[src/rtl/ins_mem_arbiter.sv]
// ins_mem_arbiter: round-robin arbiter sharing one single-port instruction memory
// (1-cycle registered read) among N_CORES fetch units.
//
// Ports:
//   clk, rst         clock; synchronous active-high reset
//   req              per-core fetch request, held with pc_addr until granted
//   pc_addr          packed PCs, core i at [i*ADDR_WIDTH +: ADDR_WIDTH]
//   gnt              one-hot combinational grant (address taken this cycle)
//   ins_valid        one-hot registered owner strobe for ins_data
//   ins_data         broadcast read data (mem_instruction passthrough)
//   mem_addr/mem_rEn memory address / read enable
//   mem_instruction  memory read data
//
// Optional feature: define INS_ARB_BURST_EN to let a core keep priority for up to
// MAX_BURST consecutive grants while it keeps requesting.

module ins_mem_arbiter #(
  parameter int unsigned N_CORES    = 4,
  parameter int unsigned ADDR_WIDTH = 8,
  parameter int unsigned INS_WIDTH  = 9,
  parameter int unsigned MAX_BURST  = 4
) (
  input  logic                          clk,
  input  logic                          rst,
  input  logic [N_CORES-1:0]            req,
  input  logic [N_CORES*ADDR_WIDTH-1:0] pc_addr,
  output logic [N_CORES-1:0]            gnt,
  output logic [N_CORES-1:0]            ins_valid,
  output logic [INS_WIDTH-1:0]          ins_data,
  output logic [ADDR_WIDTH-1:0]         mem_addr,
  output logic                          mem_rEn,
  input  logic [INS_WIDTH-1:0]          mem_instruction
);

  localparam int unsigned PTR_W = $clog2(N_CORES);

  if (N_CORES < 2 || MAX_BURST < 1) begin : g_bad_params
    $error("ins_mem_arbiter: N_CORES must be >= 2 and MAX_BURST >= 1");
  end

  logic [PTR_W-1:0]   prio_q, prio_d;
  logic [PTR_W-1:0]   win_idx, win_next, scan_idx;
  logic               win_found;
  logic [N_CORES-1:0] owner_q, owner_d;
  int unsigned        scan_sum;

  // Scan req starting at prio_q, wrapping modulo N_CORES; first hit wins.
  // Reset masks every grant so no read is issued while rst is high.
  always_comb begin
    win_found = 1'b0;
    win_idx   = '0;
    scan_sum  = 0;
    scan_idx  = '0;
    for (int unsigned k = 0; k < N_CORES; k++) begin
      scan_sum = 32'(prio_q) + k;
      if (scan_sum >= N_CORES) scan_sum = scan_sum - N_CORES;
      scan_idx = PTR_W'(scan_sum);
      if (!rst && !win_found && req[scan_idx]) begin
        win_found = 1'b1;
        win_idx   = scan_idx;
      end
    end
  end

  assign win_next = (win_idx == PTR_W'(N_CORES - 1)) ? '0 : win_idx + 1'b1;

  always_comb begin
    gnt = '0;
    for (int unsigned i = 0; i < N_CORES; i++) begin
      gnt[i] = win_found && (win_idx == PTR_W'(i));
    end
  end

  assign mem_rEn  = win_found;
  assign mem_addr = win_found ? pc_addr[32'(win_idx) * ADDR_WIDTH +: ADDR_WIDTH] : '0;

  // Owner follows the grant with one cycle of latency, matching the memory read.
  assign owner_d   = gnt;
  assign ins_valid = owner_q;
  assign ins_data  = mem_instruction;

`ifdef INS_ARB_BURST_EN
  localparam int unsigned CNT_W = (MAX_BURST > 1) ? $clog2(MAX_BURST) : 1;

  logic [CNT_W-1:0] burst_cnt_q, burst_cnt_d, cnt_base;
  logic [PTR_W-1:0] prio_inc;

  assign prio_inc = (prio_q == PTR_W'(N_CORES - 1)) ? '0 : prio_q + 1'b1;

  // burst_cnt always belongs to the core at prio_q; a grant elsewhere starts a new burst.
  always_comb begin
    prio_d      = prio_q;
    burst_cnt_d = burst_cnt_q;
    cnt_base    = (win_idx == prio_q) ? burst_cnt_q : '0;
    if (win_found) begin
      if (32'(cnt_base) < MAX_BURST - 1) begin
        prio_d      = win_idx;
        burst_cnt_d = cnt_base + 1'b1;
      end else begin
        prio_d      = win_next;
        burst_cnt_d = '0;
      end
    end else if (burst_cnt_q != '0 && !req[prio_q]) begin
      // Burst owner dropped its request with nobody else waiting: end the burst.
      prio_d      = prio_inc;
      burst_cnt_d = '0;
    end
  end

  always_ff @(posedge clk) begin
    if (rst) begin
      burst_cnt_q <= '0;
    end else begin
      burst_cnt_q <= burst_cnt_d;
    end
  end
`else
  always_comb begin
    prio_d = win_found ? win_next : prio_q;
  end
`endif

  always_ff @(posedge clk) begin
    if (rst) begin
      prio_q  <= '0;
      owner_q <= '0;
    end else begin
      prio_q  <= prio_d;
      owner_q <= owner_d;
    end
  end

endmodule

[config.mk]
export PLATFORM = ihp-sg13g2
export DESIGN_NAME = ins_mem_arbiter
export DESIGN_NICKNAME = d
export VERILOG_FILES = /design/src/rtl/ins_mem_arbiter.sv
export SDC_FILE = /design/constraint.sdc
export NUM_CORES = 1
export LEC_CHECK = 0
export BUFFER_PORTS_ARGS = -buffer_cell sg13g2_buf_2
export CAP_MARGIN = 5
export CORE_AREA = 20 20 83 86
export DETAILED_ROUTE_END_ITERATION = 16
export DIE_AREA = 0 0 103 106
export GPL_ROUTABILITY_DRIVEN = 1
export GPL_TIMING_DRIVEN = 0
export PLACE_DENSITY = 0.8
export SETUP_SLACK_MARGIN = 0.2
export SYNTH_ARGS = -nofsm -noshare
export SYNTH_HDL_FRONTEND = slang
export SYNTH_SLANG_ARGS = --single-unit
[constraint.sdc]
create_clock -name clk -period 1.8 [get_ports clk]
set_input_delay 0 -clock clk [delete_from_list [all_inputs] [get_ports clk]]
set_output_delay 0 -clock clk [all_outputs]
set_load 0.03 [all_outputs]
After elaboration in Yosys (flattened, before gate mapping)
Cells that the tools add are included.
{ "op_classes": {"n_addsub": 8, "n_lt_le_gt_ge": 8, "eq_ne": 3, "shift": 1, "n_mux": 22, "n_reduce_logical": 16} }
{ "op_table": {"columns": ["op", "count"], "rows": [
  ["indexed part select 32 x 6 -> 8 bit", 1],
  ["two-way mux 2 bit", 9],
  ["less-than comparator 2 x 3 -> 1 bit (second input constant)", 4],
  ["logical AND 1 bit", 11],
  [">= comparator 3 bit (second input constant)", 3],
  ["binary-select mux 1 bit (select 2 bit)", 4],
  ["two-way mux 1 bit", 8],
  ["two-way mux 8 bit", 1],
  ["subtractor 2 x 1 -> 2 bit (second input constant)", 4],
  ["adder 2 x 2 -> 3 bit (second input constant)", 2],
  ["equality test 2 bit (second input constant)", 2],
  ["zero test 1 bit", 4],
  ["adder 2 x 1 -> 3 bit (second input constant)", 1],
  [">= comparator 2 x 3 -> 1 bit (second input constant)", 1],
  ["adder 2 x 1 -> 2 bit (second input constant)", 1],
  ["equality test 2 x 1 -> 1 bit (second input constant)", 1],
  ["zero test 2 bit", 1]
]} }
{ "word_totals": {"ff_bits": 6, "elab_cells": 60} }

Longest topological paths before layout
Gate-level depths: netlist of run 1.
{ "depth": {"depth_word": 20, "ltp_mapped": 7, "depth_no_buf": 5} }

Worst setup path after synthesis of run 1
OpenSTA, ideal clock, no wires.
{ "synth_timing": {"path_kind": "register to output", "from": "reg prio_q[1]", "to": "out mem_addr[1]", "t_arrival_ns": 1.197, "path_slack_ns": 0.603, "stages_incl_launch_ff": 7, "n_path_buf": 1, "cell_sequence": "dfrbpq_1 nand2b_1 a21oi_1 nor4_2 buf_8 or3_1 nand4_1"} }
{ "synth_via": {"elab_chain_cells": 20, "elab_cells_between_ends": 43, "cone_classes": "7 x add/sub; 4 x order compare; 1 x shift; 21 x mux; 10 x reduce/logical"} }
{ "synth_lines": {"columns": ["element", "line_no", "rtl"], "rows": [
  ["start, declared", "41", "logic [PTR_W-1:0] prio_q, prio_d;"],
  ["start signal, assigned", "128", "prio_q <= prio_d;"],
  [">= comparator 2 x 3 -> 1 bit / subtractor 2 x 1 -> 2 bit (equally long branches)", "56", "if (scan_sum >= N_CORES) scan_sum = scan_sum - N_CORES;"],
  ["two-way mux 2 bit", "56", null],
  ["binary-select mux 1 bit (select 2 bit)", "58", "if (!rst && !win_found && req[scan_idx]) begin"],
  ["two-way mux 1 bit (implied by the code)", "58", null],
  ["logical AND 1 bit", "58", null],
  ["two-way mux 1 bit", "58", null],
  ["zero test 1 bit", "58", null],
  ["logical AND 1 bit (2 in a row)", "58", null],
  ["two-way mux 1 bit", "58", null],
  ["zero test 1 bit", "58", null],
  ["logical AND 1 bit (2 in a row)", "58", null],
  ["two-way mux 1 bit", "58", null],
  ["zero test 1 bit", "58", null],
  ["logical AND 1 bit (2 in a row)", "58", null],
  ["two-way mux 2 bit", "58", null],
  ["indexed part select 32 x 6 -> 8 bit", "75", "assign mem_addr = win_found ? pc_addr[32'(win_idx) * ADDR_WIDTH +: ADDR_WIDTH] : '0;"],
  ["two-way mux 8 bit *", "75", null],
  ["end, declared", "30", "output logic [ADDR_WIDTH-1:0] mem_addr,"]
]} }
Mark *: on every way between the ends. The rest lies on a longest branch, timed or not. The select of a mux whose other input is x is not followed.

Final worst setup path of run 1
{ "layout_timing": {"from": "reg prio_q[1]", "to": "out mem_addr[6]"} }
Same word-level chain as after synthesis.

==> metrics.md, run 1 <==
| Metric | Value |
|---|---|
| Fin cells | 201 |
| Final WS setup | 0.309 ns |
| Worst slack at placement | 0.313 ns |
| WL/cell | 24.4 um |
| Worst hold path type | in2out |
| RSZ-0062 raised after global routing | no |
| Vias in the first global route | 1112 |
| Setup violators final | 0 |
| Maximum number of pins on one net before global-route repair | 9 |
| GP Congestion | 0.573 |
| H-tree depth | 1 |
| Hold Vio Cnt, Final | 0 |
| CTS tree | done |
| Crit share post-route | 82.8% |
| Rel. slew slack | 88.4% |
| Share of cells above drive strength 1 | 41.3% |
| Worst hold slack | 0.153 ns |
| DRT Pass-1 Iters | 4 |
| Area Growth Syn to Fin | 55.3% |
| Final antenna-violating net count | 0 |
| Global-route wire length before repair | 6850 um |
| WL Metal4 | 119 um |
| FP Rows | 16 |
| Initial antenna violation count | 0 |
| Max cap viols | 0 |
| Layout Nets | 250 |
| Sum of negative setup slack | 0 ns |
| Synth Cell Area | 1380 um2 |
| DP Area | 2070 um2 |
| Crit path required time | 1.80 ns |
| Via Count | 1101 |
| Metal3 WL post-DR | 2400 um |
| Fill cells | 231 |
| # port buffers | 62 |
| Remaining Overflow, GRT | 0 |
| Fin Clk Skew | 0.00333 ns |
| Root Buffer | buf_2 |
| Lkg Pwr | 113 nW |
| Crit Path Class | reg2out |
| IO Pins | 73 |
| Power, Total | 0.629 mW |
| Metal2 WL | 2390 um |
| Synth area leader | dfrbpq_1 |
| Count of different cell masters after synthesis | 27 |
| DRT iter0 DRCs | 41 |
| GR Util All Layers | 5.78% |
| Actual slew at the worst max-slew pin | 0.291 ns |
| Crit path DAT | 1.49 ns |
| Antenna diodes | 0 |
| Clock slew at reported path FFs | 0.04 ns |
| Clock latency at the later pin of the worst-skew pair | 0.15 ns |
| Synth Register Bits | 6 |
| Die Ht | 106 um |
| Mapped Avg Cell Area | 12.0 um2 |
| Fmax | 671 MHz |
| Fin crit period | 1.49 ns |
| CP Capture Type | output pin |
| Status | finished clean |
| Syn Inst Count | 115 |
| Synth warnings | 1 |
| Core area | 3770 um2 |
| Longest Clk Path Bufs | 2 |
| Sequential-to-total area share from yosys stat | 21.2% |
| Total die area | 10900 um2 |
| VDD IR max | 1.50 mV |
| Synth top area share | 21.2% |
| Clock Sinks | 6 |
| DRC viols | 0 |
| TAP cells | 0 |
| Util after Layout | 57.0% |
| Max Slew Vio Count | 0 |
| Top post-synthesis cells by area | dfrbpq_1 (21%), and4_1 (13%), or4_1 (8.4%), buf_1 (7.3%), nor3_1 (5.9%) |
| Total wire length | 4900 um |
| Max-fanout violation count | 0 |
| P per Cell Area | 292 nW/um2 |
| Startpoint types | flop |
| Total CTS buffers | 3 |
| Die Width | 103 um |
| Dpl hpwl | 4230 um |
| Initial Util | 36.7% |
| Placed Cells incl. Taps | 194 |
| Crit path max fanout | 8 |
| Drt via density | 5.48 |
| Post-layout instance area | 2150 um2 |
cell families after synthesis:
kind of cell           synth area share, %
AND/OR/NAND/NOR                       57.1
buffers and inverters                 15.7
AO/OA/AOI/OAI                         4.33
flip-flops                            21.2
XOR/XNOR                              1.05
other                                0.524
path summary, 6_finish.rpt:
| path | from | end | slack [ns] | cells after the start |
|---|---|---|---|---|
| max | prio_q[1] | mem_addr[6] | 0.31 | 9 |
| max reg2reg | prio_q[1] | prio_q[1] | 0.50 | 8 |
| min reg2reg | prio_q[1] | prio_q[1] | 0.35 | 2 |
| min | mem_instruction[6] | ins_data[6] | 0.15 | 2 |
registers in the layout, indices dropped and copies added, names as in the netlist:
name / flops
ins_valid: 4
prio_q: 2
worst max-delay path: stages (launching register included):
cell and delay (ns):
dfrbpq_2 0.22, nand2b_1 0.08, a21oi_1 0.10, nor4_2 0.20, buf_4 0.16, buf_8 0.08
buf_2 0.11, nor3_1 0.06, or4_1 0.21, buf_2 0.12
cell usage after synthesis:
cell	number
nor2_2	2
nor2_1	5
xnor2_1	1
buf_2	2
and2_1	3
nor2b_2	1
nand4_1	6
dfrbpq_1	6
buf_4	1
nand2b_1	2
or4_1	8
o21ai_1	1
nor2b_1	1
buf_8	1
nand2_1	11
nor3_1	9
and4_1	12
a221oi_1	1
tiehi	1
inv_1	11
or3_1	2
nor4_1	7
a21oi_1	4
or2_1	1
nor4_2	1
buf_1	14
nor3_2	1
cell type report:
type	count	area [um2]	area share [%]
buffer	18	158	7.34
sequential	6	296	13.8
inverter	11	59.9	2.78
clock buffer	3	27.2	1.27
timing repair buffer	78	697	32.4
multi-input combinational	79	869	40.4
tie	6	43.5	2.03
per-layer routing:
metal,vias to the layer above,part of all wire [%],global-route usage (%)
Metal2,489,49,13.6
Metal5,-,0,0
Metal3,37,49,10.0
Metal1,575,-,-
Metal4,0,2.4,0
cells in the final DEF (no fill, tap or decap):
cell type  instances
a21oi_1            4
and2_1             3
xnor2_1            1
dfrbpq_1           5
or2_1              1
nand2_2            1
nor4_1             7
nor2_2             2
buf_4              2
or4_1              8
buf_2             73
nor2_1             5
or3_1              2
nor3_1             9
tiehi              6
nor2b_2            1
nor3_2             1
nor4_2             1
buf_1             23
nand4_1            6
inv_1             11
dfrbpq_2           1
a221oi_1           1
and4_1            12
o21ai_1            1
nor2b_1            1
nand2b_1           2
buf_8              1
nand2_1           10
power breakdown:
| part | switching (mW) | total (mW) | internal (mW) |
|---|---|---|---|
| Combinational | 0.203 | 0.350 | 0.147 |
| Sequential | 0.00825 | 0.214 | 0.206 |
| Clock | 0.0316 | 0.0644 | 0.0328 |
repair_timing:
| action | 4_1_cts | 5_1_grt |
|---|---|---|
| setup buffers | 0 | 4 |
| endpoints found under the setup margin | 3 | 11 |
| hold buffers | 0 | 0 |
| gates resized for setup | 1 | 9 |
| pin swaps | 0 | 2 |
Power figures use the tool's default switching activity.
==> run 2: changes to the inputs <==
--- a/config.mk
+++ b/config.mk
@@ -5,14 +5,15 @@
 export SDC_FILE = /design/constraint.sdc
 export NUM_CORES = 1
 export LEC_CHECK = 0
+export ABC_AREA = 1
 export BUFFER_PORTS_ARGS = -buffer_cell sg13g2_buf_2
 export CAP_MARGIN = 5
-export CORE_AREA = 20 20 83 86
+export CORE_MARGIN = 20
+export CORE_UTILIZATION = 40
 export DETAILED_ROUTE_END_ITERATION = 16
-export DIE_AREA = 0 0 103 106
 export GPL_ROUTABILITY_DRIVEN = 1
 export GPL_TIMING_DRIVEN = 0
-export PLACE_DENSITY = 0.8
+export PLACE_DENSITY = 0.87
 export SETUP_SLACK_MARGIN = 0.2
 export SYNTH_ARGS = -nofsm -noshare
 export SYNTH_HDL_FRONTEND = slang
==> constraint.sdc (replaced) <==
create_clock -name clk -period 1.3 [get_ports clk]
set_input_delay 0 -clock clk [delete_from_list [all_inputs] [get_ports clk]]
set_output_delay 0 -clock clk [all_outputs]
set_load 0.03 [all_outputs]
==> run 2 against run 1 <==
Compared with the run above: the run now ends with setup timing unresolved; cell count up 36%; worst setup slack worse by 0.74 ns; area after synthesis up 20%; die area rose by 0.14%; sequential share of layout area shrank 4.3 points; synthesized cell count is 43% higher; clock-buffer cell count is the same; core utilization grew 23 points; clock skew shrank 0.0022 ns; hold slack worse by 0.14 ns.
==> metrics.md, run 2 <==
| Metric | Value |
|---|---|
| H-tree depth | 1 |
| Die Ht | 105 um |
| TAP cells | 0 |
| Status | complete, but fails checks |
| Slowest-stage cell, CP | dfrbpq_1 |
| Clock latency at the later pin of the worst-skew pair | 0.14 ns |
| Clock slew at reported path FFs | 0.04 ns |
| Dpl hpwl | 4230 um |
| DRT iter0 DRCs | 104 |
| Share of cells above drive strength 1 | 47.3% |
| Crit Path Class | reg2out |
| Actual slew at the worst max-slew pin | 0.159 ns |
| Area Growth Syn to Fin | 86.9% |
| Syn Inst Count | 165 |
| Longest Clk Path Bufs | 2 |
| DRC viols | 0 |
| CP Capture Type | output pin |
| Synth Register Bits | 6 |
| CTS tree | done |
| WL/cell | 23.4 um |
| Die Width | 105 um |
| Via Count | 1430 |
| Max Slew Vio Count | 0 |
| Hold depth | 2 |
| Critical Path Stages | 16 |
| Most frequent cell after synthesis | nand2_1 |
| Vias in the first global route | 1412 |
| Max reg flops | 4 |
| Fill cells | 146 |
| Total die area | 10900 um2 |
| Layout Nets | 322 |
| Worst path cell trace | buf_8 -> buf_16 -> xnor2_1 -> nand2_1 -> nand3_1 -> nand3_1 -> nor2_1 -> nor2_2 -> nand2_2 -> buf_8 -> nor2_2 -> nand2_1 -> nand2_1 -> nor2_1 -> nor2b_2 -> buf_8 |
| Crit path DAT | 1.73 ns |
| Crit path max fanout | 7 |
| Top post-synthesis cells by area | nand3_1 (20%), nand2_1 (20%), dfrbpq_1 (18%), nor2_1 (8.3%), nor2b_1 (6.5%) |
| Crit path required time | 1.30 ns |
| R2R cell count | 17 |
| Synth Cell Area | 1670 um2 |
| Antenna diodes | 0 |
| Rel. slew slack | 93.7% |
| Drt via density | 5.24 |
| Most frequent cells in the layout | buf_2 (61), nand2_1 (39), nand3_1 (37) |
| WL Metal4 | 379 um |
| Cell family with most CP delay | simple AND/OR/NAND/NOR gates |
| Synth area leader | nand3_1 |
| IO Pins | 73 |
| Top_reg_cell synth | dfrbpq_1 |
| Worst hold path type | in2reg |
| Setup violators final | 19 |
| WP buf/inv | 4 |
| Util after Layout | 80.1% |
| Global-route wire length before repair | 9010 um |
| Max stage delay on crit path | 0.18 ns |
| GP Congestion | 0.607 |
| Maximum number of pins on one net before global-route repair | 9 |
| FP Rows | 16 |
| Most common cell after layout, fill and taps aside | buf_2 |
| Top cells by count, synth | nand2_1 (46), nand3_1 (37), nor2_1 (19) |
| GR Util All Layers | 7.38% |
| Remaining Overflow, GRT | 0 |
| Max cap viols | 0 |
| Crit share post-route | 133% |
| Metal3 WL post-DR | 2770 um |
| Final WS setup | -0.431 ns |
| Count of different cell masters after synthesis | 21 |
| Fin crit period | 1.73 ns |
| Clock Sinks | 6 |
| Worst slack at placement | -0.580 ns |
| Total CTS buffers | 3 |
| Hold Vio Cnt, Final | 0 |
| Failing checks | setup timing |
| Fin Clk Skew | 0.00118 ns |
| Max-fanout violation count | 0 |
| Initial antenna violation count | 0 |
| Sum of negative setup slack | -5.64 ns |
| Synth top area share | 20.1% |
| DRT Pass-1 Iters | 4 |
| Total wire length | 6380 um |
| RSZ-0062 raised after global routing | yes |
| Root Buffer | buf_2 |
| Final antenna-violating net count | 0 |
| Initial Util | 42.9% |
| Mapped Avg Cell Area | 10.1 um2 |
| Fmax | 578 MHz |
| Metal2 WL | 3230 um |
| CTS Hold Bufs | 0 |
| Startpoint types | flop |
| Sequential-to-total area share from yosys stat | 17.6% |
| Core area | 3890 um2 |
| # port buffers | 63 |
| Synth warnings | 1 |
==> run 2: routing by layer <==
layer	GRT usage (%)	vias to the layer above	share of wire [%]
Metal5	0	-	0
Metal4	0.273	0	5.9
Metal3	11.8	69	43
Metal2	18.4	626	51
Metal1	-	735	-
==> run 2: repair_timing <==
action / CTS / global route
resized for setup: 63 / 18
pin swaps: 13 / 10
setup endpoints to repair: 19 / 19
setup buffers: 22 / 8
==> run 2: cells by family (layout without fill, tap and decap cells) <==
kind of cell	count (synthesis)	in the layout	share of synthesized area [%]
AOI/OAI and AO/OA	5	5	2.72
DFF	6	6	17.6
xor gates and xnor gates	2	2	1.74
and+or+nand+nor	127	127	63.7
buffers and inverters	24	127	13.8
other	1	6	0.435
==> run 2: final cells by class <==
type | instances | area (um2) | area share (%)
flip-flops and latches | 6 | 294 | 9.43
clock buffers | 3 | 27.2 | 0.873
multi-input cells | 134 | 1230 | 39.6
plain buffers | 16 | 183 | 5.88
inverters | 8 | 59.9 | 1.92
repair buffers | 100 | 1280 | 40.9
tie cells | 6 | 43.5 | 1.40
==> run 2: final timing paths <==
| kind | startpoint | endpoint | slack [ns] |
|---|---|---|---|
| max | prio_q[0] | mem_addr[0] | -0.43 |
| min | rst | prio_q[1] | 0.01 |
| max reg2reg | prio_q[0] | prio_q[0] | -0.35 |
| min reg2reg | prio_q[1] | prio_q[1] | 0.40 |
==> run 2: worst register-to-register path, delay by kind of cell (launching register included) <==
kind                   cells  stage delay, ns
flip-flops                 1            0.19
buffers and inverters     10            0.73
AO/OA/AOI/OAI              1            0.07
AND/OR/NAND/NOR            6            0.53
==> run 2: stage by stage <==
step / cells / hold WS (ns) / cell area (um2)
after detailed placement: 240 / 0.147 / 2360
after global placement: 233 / 0.149 / 2310
after CTS: 265 / 0.00213 / 2950
after floorplan: 170 / 0.0527 / 1730
after global routing: 273 / 0.00771 / 3120
final: 273 / 0.0130 / 3120
Power of run 2 is not shown: default switching activity piles up to over one toggle a cycle in this logic, so the estimate is an artifact.
==> run 3: changes to the inputs <==
--- a/config.mk
+++ b/config.mk
@@ -9,11 +9,12 @@
 export BUFFER_PORTS_ARGS = -buffer_cell sg13g2_buf_2
 export CAP_MARGIN = 5
 export CORE_MARGIN = 20
-export CORE_UTILIZATION = 40
+export CORE_UTILIZATION = 41
+export CTS_BUF_LIST = sg13g2_buf_4
 export DETAILED_ROUTE_END_ITERATION = 16
 export GPL_ROUTABILITY_DRIVEN = 1
 export GPL_TIMING_DRIVEN = 0
-export PLACE_DENSITY = 0.87
+export PLACE_DENSITY = 0.88
 export SETUP_SLACK_MARGIN = 0.2
 export SYNTH_ARGS = -nofsm -noshare
 export SYNTH_HDL_FRONTEND = slang
==> run 3 against run 2 <==
Compared with the run above: the flow still finishes with violations (setup timing); non-clock buffer count rose by 24; core utilization rose by 7.8 points; via count rose by 20%; first-iteration DRC count rose by 96%; wire length rose by 29%; flip-flop and latch count did not move.
==> metrics.md, run 3 (synthesized netlist as in run 2, its figures left out) <==
| Metric | Value |
|---|---|
| Initial antenna violation count | 0 |
| Maximum number of pins on one net before global-route repair | 9 |
| Via Count | 1717 |
| Most common cell after layout, fill and taps aside | buf_2 |
| # port buffers | 63 |
| FF-to-FF setup slack | -0.55 ns |
| Total die area | 10800 um2 |
| Die Ht | 104 um |
| IO Pins | 73 |
| GP Congestion | 0.603 |
| Hold depth | 2 |
| Root Buffer | buf_4 |
| Metal3 WL post-DR | 3090 um |
| Initial Util | 43.5% |
| Hold Vio Cnt, Final | 0 |
| Fin cells | 297 |
| Register area | 294 um2 |
| Hold_sp | mem_instruction[8] |
| DRC viols | 0 |
| Fmax | 528 MHz |
| Crit path DAT | 1.90 ns |
| Antenna diodes | 0 |
| TAP cells | 0 |
| GRT Metal4 Usage | 1.01% |
| Drt via density | 5.78 |
| WL/cell | 27.7 um |
| Placed Cells incl. Taps | 240 |
| Longest Clk Path Bufs | 2 |
| CP endpoint | mem_addr[2] |
| GR Util All Layers | 8.97% |
| Total CTS buffers | 3 |
| Max-fanout violation count | 0 |
| Fill cells | 118 |
| H-tree depth | 1 |
| Actual slew at the worst max-slew pin | 0.186 ns |
| Share of cells above drive strength 1 | 48.5% |
| Clock latency at the later pin of the worst-skew pair | 0.16 ns |
| Setup violators final | 19 |
| Crit path max fanout | 8 |
| R2R cell count | 17 |
| Core area | 3830 um2 |
| Clock slew at reported path FFs | 0.03 ns |
| Rel. slew slack | 92.6% |
| Dpl hpwl | 4150 um |
| DRT Pass-1 Iters | 4 |
| Remaining Overflow, GRT | 0 |
| Final antenna-violating net count | 0 |
| WL Metal4 | 1260 um |
| RSZ-0062 raised after global routing | yes |
| Area Growth Syn to Fin | 102% |
| Fin crit period | 1.90 ns |
| Metal3 Use GR | 12.3% |
| Status | complete, but fails checks |
| Crit Path Class | reg2out |
| Clock Sinks | 6 |
| CTS tree | done |
| Worst hold slack | 0.153 ns |
| Max cap viols | 0 |
| Total wire length | 8230 um |
| FP Rows | 16 |
| DRT iter0 DRCs | 204 |
| Crit share post-route | 146% |
| Max reg flops | 4 |
| Die Width | 104 um |
| Metal2 WL | 3840 um |
| Startpoint types | flop |
| Worst hold path type | in2out |
| Max Slew Vio Count | 0 |
| Crit path required time | 1.30 ns |
| Worst Setup SP | prio_q[0] |
| CP Capture Type | output pin |
| Failing checks | setup timing |
| GRT busiest layer | Metal2 |
| Global-route wire length before repair | 10500 um |
| Layout Nets | 346 |
| Critical R2R Capture | prio_q[1] |
| Critical R2R Launch | prio_q[0] |
| Area of the multi-input gates | 1280 um2 |
| Fin Clk Skew | 0.00240 ns |
| Most frequent cells in the layout | buf_2 (62), buf_1 (48), nand3_1 (37) |
| Metal2 usage | 24.4% |
| Final WS setup | -0.595 ns |
| Vias in the first global route | 1556 |
run 3: worst min path at each step:
| stage | end |
|---|---|
| after global placement | prio_q[0] |
| after detailed placement | prio_q[0] |
| after floorplan | prio_q[0] |
| after global routing | ins_data[0] |
| after CTS | ins_data[0] |
| final | ins_data[8] |
run 3: cell type report:
type	count	share of cell area, %
multi-input cells	134	38.0
repair buffers	124	43.5
inverters	8	1.78
plain buffers	16	5.44
tie cells	6	1.29
clock buffers	3	1.29
flip-flops and latches	6	8.72
run 3: through the flow:
stage	TNS, ns	setup slack, ns	cell area [um2]	utilization, %
2_1_floorplan	-0.449	-0.0684	1730	-
3_3_place_gp	-1.97	-0.185	2310	60.2
3_5_place_dp	-7.96	-0.572	2360	61.5
4_1_cts	-4.57	-0.342	3160	82.4
5_1_grt	-10.69	-0.714	3370	88.0
6_report	-9.15	-0.595	3370	88.0
run 3: what timing repair did:
action	in CTS	in global routing
hold endpoints to repair	2	0
endpoints found under the setup margin	19	19
pin swaps	28	24
resized for setup	72	25
setup buffers	44	9
hold buffers	1	0
run 3: worst max-delay path, stage by stage (launching register included):
cell and delay, ns:
dfrbpq_1 0.19, buf_8 0.08, buf_16 0.07, inv_8 0.03
nand2_2 0.04, nand3_1 0.17, nand3_1 0.16, nand3_1 0.19
nor2_2 0.12, nand2_2 0.08, nand2_2 0.07, buf_8 0.09
buf_16 0.07, nand3_1 0.09, nand2_1 0.08, nor2_2 0.04
nor2b_2 0.07, buf_8 0.09
run 3: routing by layer:
metal / vias up / share of wire [%]
Metal3: 182 / 38
Metal1: 786 / -
Metal2: 735 / 47
Metal5: - / 0.45
Metal4: 14 / 15
Power of run 3 is left out for the same reason.
